[src/rtl/j1_wb_bridge_if.sv]
// Wishbone classic-pipelined bus bundle between the J1 I/O bridge (master)
// and the I/O slave.
interface j1_wb_bridge_if #(
  parameter int AW = 16,
  parameter int DW = 16
);
  logic          cyc;
  logic          stb;
  logic          we;
  logic [AW-1:0] adr;
  logic [DW-1:0] dat_o;
  logic [DW-1:0] dat_i;
  logic          ack;
  logic          stall;

  modport master (
    output cyc, stb, we, adr, dat_o,
    input  dat_i, ack, stall
  );

  modport slave (
    input  cyc, stb, we, adr, dat_o,
    output dat_i, ack, stall
  );
endinterface

[src/rtl/j1_wb_bridge.sv]
// Turns one J1 I/O read/write into a single Wishbone pipelined cycle, stalling
// the CPU until ack, with an optional timeout that aborts hung cycles.
module j1_wb_bridge #(
  parameter int AW      = 16,
  parameter int DW      = 16,
  parameter int TIMEOUT = 255
) (
  input  logic           clk,
  input  logic           rst,
  input  logic           io_rd,
  input  logic           io_wr,
  input  logic [AW-1:0]  io_addr,
  input  logic [DW-1:0]  io_dout,
  output logic [DW-1:0]  io_din,
  output logic           io_busy,
  output logic           io_err,
  j1_wb_bridge_if.master wb
);

  typedef enum logic [1:0] {
    S_IDLE,
    S_REQ,
    S_WAIT,
    S_DONE
  } state_t;

  localparam int CW = (TIMEOUT > 0) ? $clog2(TIMEOUT + 1) : 1;
  localparam logic [CW-1:0] CNT_LAST = CW'((TIMEOUT > 0) ? TIMEOUT - 1 : 0);

  state_t        r_state;
  logic          r_cyc;
  logic          r_stb;
  logic          r_we;
  logic [AW-1:0] r_adr;
  logic [DW-1:0] r_dat_o;
  logic [DW-1:0] r_din;
  logic          r_err;
  logic [CW-1:0] r_cnt;

  wire w_req    = io_rd | io_wr;
  wire w_expire = (TIMEOUT > 0) && (r_cnt == CNT_LAST);

  // NOTE: every register here uses <= so all state updates read the
  // pre-edge values; the reset branch is synchronous to match the bus reset.
  always_ff @(posedge clk) begin
    if (rst) begin
      r_state <= S_IDLE;
      r_cyc   <= 1'b0;
      r_stb   <= 1'b0;
      r_we    <= 1'b0;
      r_adr   <= '0;
      r_dat_o <= '0;
      r_din   <= '0;
      r_err   <= 1'b0;
      r_cnt   <= '0;
    end else begin
      r_err <= 1'b0;
      if ((r_state == S_REQ || r_state == S_WAIT) && r_cnt != '1)
        r_cnt <= r_cnt + 1'b1;

      case (r_state)
        S_IDLE: begin
          if (w_req) begin
            r_adr   <= io_addr;
            r_dat_o <= io_dout;
            r_we    <= io_wr;  // write wins when both are requested
            r_cnt   <= '0;
            r_cyc   <= 1'b1;
            r_stb   <= 1'b1;
            r_state <= S_REQ;
          end
        end
        S_REQ: begin
          if (w_expire) begin
            r_cyc   <= 1'b0;
            r_stb   <= 1'b0;
            r_err   <= 1'b1;
            if (!r_we) r_din <= '1;
            r_state <= S_DONE;
          end else if (!wb.stall) begin
            r_stb   <= 1'b0;
            r_state <= S_WAIT;
          end
        end
        S_WAIT: begin
          // An ack on the expiry edge still completes the cycle normally.
          if (wb.ack) begin
            r_cyc   <= 1'b0;
            if (!r_we) r_din <= wb.dat_i;
            r_state <= S_DONE;
          end else if (w_expire) begin
            r_cyc   <= 1'b0;
            r_err   <= 1'b1;
            if (!r_we) r_din <= '1;
            r_state <= S_DONE;
          end
        end
        S_DONE: r_state <= S_IDLE;
        default: r_state <= S_IDLE;
      endcase
    end
  end

  assign wb.cyc   = r_cyc;
  assign wb.stb   = r_stb;
  assign wb.we    = r_we;
  assign wb.adr   = r_adr;
  assign wb.dat_o = r_dat_o;
  assign io_din   = r_din;
  assign io_err   = r_err;
  assign io_busy  = ((r_state == S_IDLE) && w_req) ||
                    (r_state == S_REQ) || (r_state == S_WAIT);

endmodule

[src/flat_wrapper.sv]
// flat-port wrapper written by rule: the top's interface ports become plain ports
module j1_wb_bridge_flat 
#(
  parameter int AW      = 16,
  parameter int DW      = 16,
  parameter int TIMEOUT = 255
)
  (clk, rst, io_rd, io_wr, io_addr, io_dout, io_din, io_busy, io_err, wb_cyc, wb_stb, wb_we, wb_adr, wb_dat_o, wb_dat_i, wb_ack, wb_stall);
  j1_wb_bridge_if #(.AW(AW), .DW(DW)) wb_i ();
  input  logic clk;
  input  logic rst;
  input  logic io_rd;
  input  logic io_wr;
  input  logic [AW-1:0] io_addr;
  input  logic [DW-1:0] io_dout;
  output logic [DW-1:0] io_din;
  output logic io_busy;
  output logic io_err;
  output wire logic [$bits(wb_i.cyc)-1:0] wb_cyc;
  output wire logic [$bits(wb_i.stb)-1:0] wb_stb;
  output wire logic [$bits(wb_i.we)-1:0] wb_we;
  output wire logic [$bits(wb_i.adr)-1:0] wb_adr;
  output wire logic [$bits(wb_i.dat_o)-1:0] wb_dat_o;
  input wire logic [$bits(wb_i.dat_i)-1:0] wb_dat_i;
  input wire logic [$bits(wb_i.ack)-1:0] wb_ack;
  input wire logic [$bits(wb_i.stall)-1:0] wb_stall;
  assign wb_cyc = wb_i.cyc;
  assign wb_stb = wb_i.stb;
  assign wb_we = wb_i.we;
  assign wb_adr = wb_i.adr;
  assign wb_dat_o = wb_i.dat_o;
  assign wb_i.dat_i = wb_dat_i;
  assign wb_i.ack = wb_ack;
  assign wb_i.stall = wb_stall;
  j1_wb_bridge #(.AW(AW), .DW(DW), .TIMEOUT(TIMEOUT)) u_core (.clk(clk), .rst(rst), .io_rd(io_rd), .io_wr(io_wr), .io_addr(io_addr), .io_dout(io_dout), .io_din(io_din), .io_busy(io_busy), .io_err(io_err), .wb(wb_i));
endmodule
[config.mk]
export PLATFORM = asap7
export DESIGN_NAME = j1_wb_bridge_flat
export DESIGN_NICKNAME = d
export VERILOG_FILES = /design/src/rtl/j1_wb_bridge_if.sv /design/src/rtl/j1_wb_bridge.sv /design/src/flat_wrapper.sv
export SDC_FILE = /design/constraint.sdc
export NUM_CORES = 1
export LEC_CHECK = 0
export ABC_AREA = 1
export ABC_CLOCK_PERIOD_IN_PS = 270
export BUFFER_PORTS_ARGS = -buffer_cell BUFx3_ASAP7_75t_R
export CAP_MARGIN = 15
export CORE_ASPECT_RATIO = 0.75
export CORE_MARGIN = 1.2
export CORE_UTILIZATION = 53
export CORNER = BC
export CTS_BUF_LIST = BUFx4_ASAP7_75t_R
export DETAILED_ROUTE_END_ITERATION = 7
export HOLD_SLACK_MARGIN = 6.0
export PLACE_DENSITY = 0.94
export SYNTH_ARGS = -nofsm -noshare
export SYNTH_HDL_FRONTEND = slang
export SYNTH_SLANG_ARGS = --single-unit
[constraint.sdc]
# times in ps, capacitances in fF
create_clock -name clk -period 270 [get_ports clk]
set_clock_uncertainty 20 [all_clocks]
set_input_delay 40.5 -clock clk [delete_from_list [all_inputs] [get_ports clk]]
set_output_delay 40.5 -clock clk [all_outputs]
set_load 1 [all_outputs]
==> results of run 1 <==
worst paths after layout:
kind | start | end | slack, ps | cells after the start
hold reg to reg | u_core.io_din[0]$_SDFFE_PP0P_ | u_core.io_din[0]$_SDFFE_PP0P_ | 16 | 1
hold / removal | rst | u_core.wb.stb$_SDFFE_PP0P_ | 8 | 4
setup reg to reg | u_core.r_state[0]$_SDFFE_PP0P_ | u_core.io_din[3]$_SDFFE_PP0P_ | 66 | 6
setup / recovery | u_core.r_state[1]$_SDFFE_PP0P_ | io_busy | 10 | 5
layer usage:
layer	part of all wire [%]	wire length, um	up-vias
M7	0	0	-
M1	-	-	1383
M6	0	0	0
M2	32	311	1759
M5	4.5	44	0
M3	52	504	207
M4	12	115	65
cell families (layout without fill, tap and decap cells):
logic type	Yosys count	count (layout)
AOI/OAI and AO/OA	116	116
xor gates and xnor gates	1	1
and+or+nand+nor	47	47
DFF	62	62
buffers and inverters	81	294
sequential cells by signal (all words and copies together), names as in the netlist:
signal           count
u_core.io_din       16
u_core.wb.adr       16
u_core.wb.dat_o     16
u_core.r_cnt         8
u_core.r_state       2
u_core.io_err        1
u_core.wb.cyc        1
u_core.wb.stb        1
u_core.wb.we         1
synthesized netlist by cell type, drive strengths merged:
cell / instances / share of area, %
INV: 67 / 7.7
OA21: 66 / 17
DFFHQN: 62 / 45
OAI21: 23 / 6.7
AOI21: 22 / 6.4
NAND2: 17 / 4.0
NOR2: 17 / 4.6
BUF: 14 / 3.0
AND3: 5 / 1.1
AND2: 4 / 0.88
AO21: 3 / 0.66
OR2: 2 / 0.66
AO32: 1 / 0.29
AOI211: 1 / 0.44
NAND3: 1 / 0.40
NOR3: 1 / 0.40
XOR2: 1 / 0.44
final cells by class:
cell class              instances  area, sq um  area share (%)
repair buffers                211         17.2            29.2
clock buffers                  10         1.02            1.73
clock inverters                 6        0.379           0.644
inverters                      67         3.06            5.20
well taps                      54         1.57            2.68
flip-flops and latches         62         18.1            30.7
multi-input cells             164         17.5            29.8
power by group:
| group | internal, uW | leakage (uW) | total (uW) | switching [uW] |
|---|---|---|---|---|
| combinational | 274 | 0.0248 | 525 | 250 |
| clock | 96.3 | 0.000989 | 224 | 128 |
| sequential | 468 | 0.0101 | 504 | 36.4 |
what timing repair did:
| item | 4_1_cts | 5_1_grt |
|---|---|---|
| setup buffers | 0 | 0 |
| hold endpoints to repair | 51 | 0 |
| hold buffers | 100 | 0 |
| endpoints found under the setup margin | 0 | 1 |
| gates resized for setup | 0 | 2 |
worst max-delay path, delay by kind of cell (launching register included):
kind / cells / cell delay [ps]
buffers and inverters: 2 / 39
flip-flops: 1 / 55
AND/OR/NAND/NOR: 3 / 52
metrics by stage:
step                util (%)  total power, uW  instance area (sq um)  std cells
floorplan                  -              852                   39.8        307
global placement        68.9              991                   49.9        457
detailed placement      69.2              999                   50.1        458
CTS                     81.2             1250                   58.8        574
global route            81.3             1290                   58.9        574
finish                  81.3             1250                   58.9        574
==> reports/qor.yml, run 1 <==
cts:
  cts-root-buf: "BUFx4"
  clock_path_buffers: 2
  clock_latency_ps: 46
  tritoncts: "done"
  cts_max_level: 3
  numCtsBuffers: 9
  clk_pin_slew_ps: 15
  clock_sinks: 62
route:
  first_iter_violations: 38
  post_drt_wl_per_cell_um: 1.70
  drt_pass1_iterations: 4
  detail-route-antenna-nets: 0
  drc: 0
  dr_total_vias: 3414
  viasPerCell: 5.95
  wl_um: 976
place:
  routabilityCongestion: 0.544
  place_hpwl_um: 630
  numPortBuffers: 106
  place_ws_ps: 53.3
worst_setup_path:
  slowest_delay_ps: 55
  cp_max_fo: 22
  crit_required_ps: 210
  startpoint_type: "flip-flop"
  arrival_ps: 199
  critPathSlowestCell: "DFFHQNx2"
  criticalPathCategory: "flip-flop to primary output"
  end_kind: "primary output"
  cp_common_cell: "NAND2x1"
  crit_path_cell_trace: "NAND2x1 > NOR2x2 > INVx3 > NAND2x1 > BUFx3"
floorplan:
  die_y_um: 9.91
  core-area_sq_um: 72.4
  die_area_sq_um: 123
  io_pins: 107
  initial_utilization_pct: 55.0
  rows: 27
  fp.dieW_um: 12.4
synth:
  synthSimpleGateAreaFrac_pct: 12.1
  synthAdderAreaFrac_pct: 0
  yosysSeqAreaShare_pct: 45.4
  syn_area_per_cell_sq_um: 0.130
  syn-cell-area_sq_um: 39.8
  synth_cell_types: 25
  ys_ff_latch: 62
  synth_comb_area_leader: "compound AO/OA/AOI/OAI gates"
  synthCells: 307
  ys.warnings.count: 1
  yosys.area_share.xor_xnor_pct: 0.439
  syn_nets: 361
  synth_compound_area_share_pct: 31.5
sta:
  drv_slew: 0
  rsz0062_at_grt: "false"
  worstMarginPinSlew_ps: 95.0
  period_share_pct: 96.3
  hold_slack_ps: 7.79
  setup_ws_ps: 10.1
  fin_tns_setup_ps: 0
  setup_viol: 0
  fin_crit_ps: 260
  slew_headroom_pct: 70.3
  hold_viol_final: 0
  fmax_mhz: 3850
global_route:
  grtUsagem4_pct: 5.25
  grtUsagem3_pct: 21.3
  m2_usage_pct: 19.5
  grt_overflow: 0
  grt_usage_pct: 10.1
  grt_max_degree: 42
  grt_pass1_vias: 3423
  grt_pass1_wl_mm: 1.60
  top_usage_layer: "M3"
power:
  power.leakage_uw: 0.0358
  ir_drop_mv: 7.95
  power_density_nw_per_um2: 21300
finish:
  areaGrowthSynthToFinish_pct: 47.8
  nets: 569
  final.fill_count: 278
  diodes: 0
  drive_gt1_share_pct: 60.2
  final_common_cell: "BUFx3"
  final_cell_mix: "109 x BUFx3, 100 x BUFx2, 66 x OA21x2"
outcome:
  outcome: "finished, final reports clean"
run:
  max_cap_violations: 0
min_path:
  hold_class: "primary input to flip-flop"
Note: power is estimated with default switching activity, not from simulation.
==> run 2: changes to the inputs <==
- ABC_AREA: 1 -> unset
- CORE_UTILIZATION: 53 -> 52
- PLACE_DENSITY: 0.94 -> 0.93
==> run 2 against run 1 <==
Non-clock buffer count increased by 14. Routed wire length is 1.2% higher. Worst hold slack improved by 1.3 ps. Utilization fell by 0.20 points. Setup slack better by 23 ps. Die area fell by 0.62%. Area after synthesis decreased by 2.7%. Largest power group is now registers. First-iteration DRC count grew 42%.
==> reports/qor.yml, run 2 <==
sta:
  hold_viol_final: 0
  slew_headroom_pct: 63.6
  period_share_pct: 87.6
  fin_tns_setup_ps: 0
  fmax_mhz: 4230
  rsz0062_at_grt: "false"
  setup_viol: 0
  fin_crit_ps: 236
  worstMarginPinSlew_ps: 117
  drv_slew: 0
route:
  post_drt_wl_per_cell_um: 1.72
  viasPerCell: 5.97
  first_iter_violations: 54
  dr_total_vias: 3420
  drt_pass1_iterations: 2
  drc: 0
  detail-route-antenna-nets: 0
  wl_um: 988
worst_setup_path:
  cp_top_family: "flip-flops"
  critPathSlowestCell: "DFFHQNx1"
  crit_required_ps: 210
  startpoint_type: "flip-flop"
  slowest_delay_ps: 56
  end_kind: "primary output"
  rrSetupSlack_ps: 37
  arrival_ps: 176
  crit_path_cell_trace: "XOR2x2 > AO21x1 > BUFx3"
  cp_max_fo: 10
  criticalPathCategory: "flip-flop to primary output"
  critical_path_buf_inv_count: 1
cts:
  clock_path_buffers: 2
  clock_latency_ps: 45
  cts_resized: 0
  cts_max_level: 3
  tritoncts: "done"
  clock_sinks: 62
  clk_pin_slew_ps: 14
  cts-root-buf: "BUFx4"
  numCtsBuffers: 9
synth:
  synth_top_area_share_pct: 46.6
  synthCells: 295
  synthTopCellsByCount: "77 x INVx1, 62 x DFFHQNx1, 43 x NAND2x1"
  netlist_top_cells_area: "DFFHQNx1 47%, OA211x2 11%, NAND2x1 9.7%"
  yosys.area.top_type: "DFFHQNx1"
  post-synth-top-count-cell: "INVx1"
  yosysSeqAreaShare_pct: 46.6
  ys.warnings.count: 1
  ys_dominant_reg_cell: "DFFHQNx1"
  ys_ff_latch: 62
  syn_area_per_cell_sq_um: 0.131
  syn-cell-area_sq_um: 38.8
  syn_nets: 349
  synth_cell_types: 25
  synth-async-reset-ratio_pct: 0
finish:
  design_area_sq_um: 58.4
  final.fill_count: 269
  diodes: 0
  final_cell_mix: "116 x BUFx2, 108 x BUFx3, 77 x INVx1"
  nets: 568
  multi_input_area_sq_um: 15.9
  regArea_sq_um: 18.1
  drive_gt1_share_pct: 55.7
  areaGrowthSynthToFinish_pct: 50.6
  final_common_cell: "BUFx2"
floorplan:
  die_y_um: 9.88
  rows: 27
  die_area_sq_um: 122
  core-area_sq_um: 72.0
  fp.dieW_um: 12.4
  initial_utilization_pct: 53.8
  io_pins: 107
power:
  power.leakage_uw: 0.0348
  power_density_nw_per_um2: 18300
  ir_drop_mv: 5.91
min_path:
  hold_class: "primary input to flip-flop"
place:
  routabilityCongestion: 0.532
  numPortBuffers: 106
  place_hpwl_um: 587
  detailed_place.area_sq_um: 48.5
run:
  max_cap_violations: 0
outcome:
  outcome: "finished, final reports clean"
global_route:
  grt_pass1_wl_mm: 1.55
  grt_overflow: 0
  grt_max_degree: 40
  grt_pass1_vias: 3318
  grt_usage_pct: 9.96
## run 2: cell type report
| type | count | area share, % |
|---|---|---|
| clock buffers | 11 | 1.92 |
| multi-input cells | 139 | 27.2 |
| clock inverters | 5 | 0.549 |
| inverters | 77 | 5.77 |
| flip-flops and latches | 62 | 31.0 |
| well taps | 54 | 2.70 |
| repair buffers | 225 | 30.9 |
## run 2: repair_timing
item / in CTS / in global routing
hold endpoints to repair: 51 / 9
setup buffers: 0 / 0
hold buffers: 101 / 15
## run 2: metrics by stage
stage	hold WS, ps	worst slack, ps	std cells	utilization [%]	total power [uW]
2_1_floorplan	14.7	62.0	295	-	690
3_3_place_gp	16.6	56.6	441	67.3	796
3_5_place_dp	17.1	55.5	441	67.3	801
4_1_cts	-6.66	33.7	558	79.5	1060
5_1_grt	7.03	27.9	573	81.1	1100
6_report	9.07	33.5	573	81.1	1070
## run 2: report_power, final
| part | switching, uW | total [uW] | internal, uW |
|---|---|---|---|
| clock | 126 | 230 | 104 |
| combinational | 161 | 360 | 200 |
| sequential | 43.8 | 477 | 434 |
## run 2: logic make-up (layout without fill, tap and decap cells)
group / Yosys count / count (layout) / share of synthesized area [%]
buffers and inverters: 94 / 318 / 12.6
DFF: 62 / 62 / 46.6
xor gates and xnor gates: 2 / 2 / 0.827
AOI/OAI and AO/OA: 70 / 70 / 24.4
and+or+nand+nor: 67 / 67 / 15.6
## run 2: path summary, 6_finish.rpt
kind	start	end	depth (start not counted)
max	u_core.r_state[1]$_SDFFE_PP0P_	io_busy	3
max reg2reg	u_core.r_cnt[4]$_SDFF_PP0_	u_core.io_din[6]$_SDFFE_PP0P_	5
min	rst	u_core.wb.we$_SDFFE_PP0P_	3
min reg2reg	u_core.r_cnt[7]$_SDFF_PP0_	u_core.r_cnt[7]$_SDFF_PP0_	1
## run 2: worst register-to-register path, stage by stage (launching register included)
cell	delay, ps
DFFHQNx1	48
OR4x1	35
OR4x2	41
OA21x2	42
AOI221x1	22
BUFx2	18
## run 2: metal layers
layer	part of all wire, %	wire [um]	track usage (%)
M7	0	0	0
M4	11	111	4.63
M6	0	0	0
M3	50	493	20.7
M2	33	324	19.5
M5	5.9	58	3.58
==> run 3: changes to the inputs <==
- BUFFER_PORTS_ARGS: -buffer_cell BUFx3_ASAP7_75t_R -> -buffer_cell BUFx4_ASAP7_75t_R
- CELL_PAD_IN_SITES_DETAIL_PLACEMENT: unset -> 1
- CELL_PAD_IN_SITES_GLOBAL_PLACEMENT: unset -> 2
- CORE_UTILIZATION: 52 -> 32
==> run 3 against run 2 <==
Utilization fell by 32 points. Non-clock buffer count fell by 49. Critical path depth did not move. Final cell count fell by 6.1%. Largest cell class unchanged. Largest power group unchanged. Highest routed layer unchanged.
==> reports/qor.yml, run 3 (synthesis gave the netlist of run 2 again) <==
floorplan:
  io_pins: 107
  die_area_sq_um: 180
  rows: 34
  initial_utilization_pct: 33.4
  fp.dieW_um: 15.1
  die_y_um: 11.9
  core-area_sq_um: 116
route:
  drt_pass1_iterations: 2
  wl_um: 983
  drc: 0
  dr_total_vias: 3198
  first_iter_violations: 43
  post_drt_wl_per_cell_um: 1.83
  detail-route-antenna-nets: 0
  viasPerCell: 5.94
place:
  routabilityCongestion: 0.546
  place_ws_ps: 60.0
  place_hpwl_um: 637
  dp.cells: 455
  numPortBuffers: 106
global_route:
  grt_overflow: 0
  grt_usage_pct: 6.86
  grt_pass1_wl_mm: 1.58
  grt_max_degree: 43
  grt_pass1_vias: 3336
cts:
  clock_path_buffers: 2
  tritoncts: "done"
  cts_max_level: 3
  clk_pin_slew_ps: 16
  clock_sinks: 62
  clock_latency_ps: 45
  cts_setup_buffers: 0
  numCtsBuffers: 9
  cts-root-buf: "BUFx4"
  cts_resized: 0
finish:
  diodes: 0
  nets: 519
  layoutNonFillerInstCount: 538
  final_util_pct: 48.9
  drive_gt1_share_pct: 51.1
  final_common_cell: "BUFx4"
  areaGrowthSynthToFinish_pct: 46.4
  final_cell_mix: "117 x BUFx4, 77 x INVx1, 67 x BUFx2"
  final.fill_count: 783
sta:
  drv_slew: 0
  hold_viol_final: 0
  fin_tns_setup_ps: 0
  fin_crit_ps: 244
  rsz0062_at_grt: "false"
  setup_viol: 0
  period_share_pct: 90.5
  slew_headroom_pct: 64.4
  fmax_mhz: 4090
  setup_ws_ps: 25.6
  worstMarginPinSlew_ps: 114
worst_setup_path:
  end_kind: "primary output"
  cp_top_family: "flip-flops"
  crit_required_ps: 210
  rrSetupSlack_ps: 42
  crit_path_cell_trace: "XOR2x2 > AO21x1 > BUFx4"
  criticalPathCategory: "flip-flop to primary output"
  slowest_delay_ps: 57
  critical_path_buf_inv_count: 1
  cp_max_fo: 10
  startpoint_type: "flip-flop"
  arrival_ps: 184
  critPathSlowestCell: "DFFHQNx1"
power:
  ir_drop_mv: 4.57
  power.total_uw: 1070
  power.leakage_uw: 0.0335
  power_density_nw_per_um2: 18800
outcome:
  outcome: "finished, final reports clean"
run:
  max_cap_violations: 0
min_path:
  hold_class: "primary input to flip-flop"
==> run 3: power breakdown <==
part | switching (uW) | leakage (uW) | internal (uW)
combinational | 153 | 0.0224 | 206
sequential | 42.0 | 0.0100 | 433
clock | 128 | 0.00103 | 104
==> run 3: final timing paths <==
check | cells after the start | endpoint | start
setup / recovery | 3 | io_busy | u_core.r_state[1]$_SDFFE_PP0P_
hold / removal | 3 | u_core.wb.adr[10]$_SDFFE_PP0P_ | io_addr[10]
hold reg to reg | 1 | u_core.r_cnt[7]$_SDFF_PP0_ | u_core.r_cnt[7]$_SDFF_PP0_
setup reg to reg | 5 | u_core.io_din[15]$_SDFFE_PP0P_ | u_core.r_cnt[4]$_SDFF_PP0_
==> run 3: stage by stage <==
step / hold WS (ps) / area [sq um]
final: 10.8 / 56.8
after global routing: 7.94 / 56.8
after CTS: 8.17 / 56.8
after detailed placement: 17.1 / 50.4
after global placement: 16.8 / 50.4
after floorplan: 14.7 / 38.8
==> run 3: repair_timing <==
action | in CTS | in global routing
hold endpoints to repair | 51 | 0
hold buffers | 67 | 0
endpoints found under the setup margin | 0 | 0
==> run 3: area by class of cell <==
class / count / area, sq um / area share, %
multi-input combinational: 139 / 15.9 / 28.0
tap: 68 / 1.98 / 3.49
timing repair buffer: 176 / 16.0 / 28.2
clock inverter: 5 / 0.321 / 0.565
clock buffer: 11 / 1.12 / 1.98
sequential: 62 / 18.1 / 31.8
inverter: 77 / 3.37 / 5.93
==> run 3: worst reg2reg max path: stages, from the launching register on <==
cell,delay [ps]
DFFHQNx1,47
OR4x1,35
OR4x2,40
OA21x2,40
AOI221x1,22
BUFx2,17
==> run 3: per-layer routing <==
layer | part of all wire, % | vias to the layer above | global-route usage, % | wire length, um
M6 | 0 | 0 | 0 | 0
M4 | 8.7 | 65 | 3.40 | 86
M5 | 7.5 | 0 | 3.45 | 74
M7 | 0 | - | 0 | 0
M3 | 44 | 179 | 13.2 | 437
M2 | 39 | 1659 | 13.7 | 384
M1 | - | 1295 | - | -
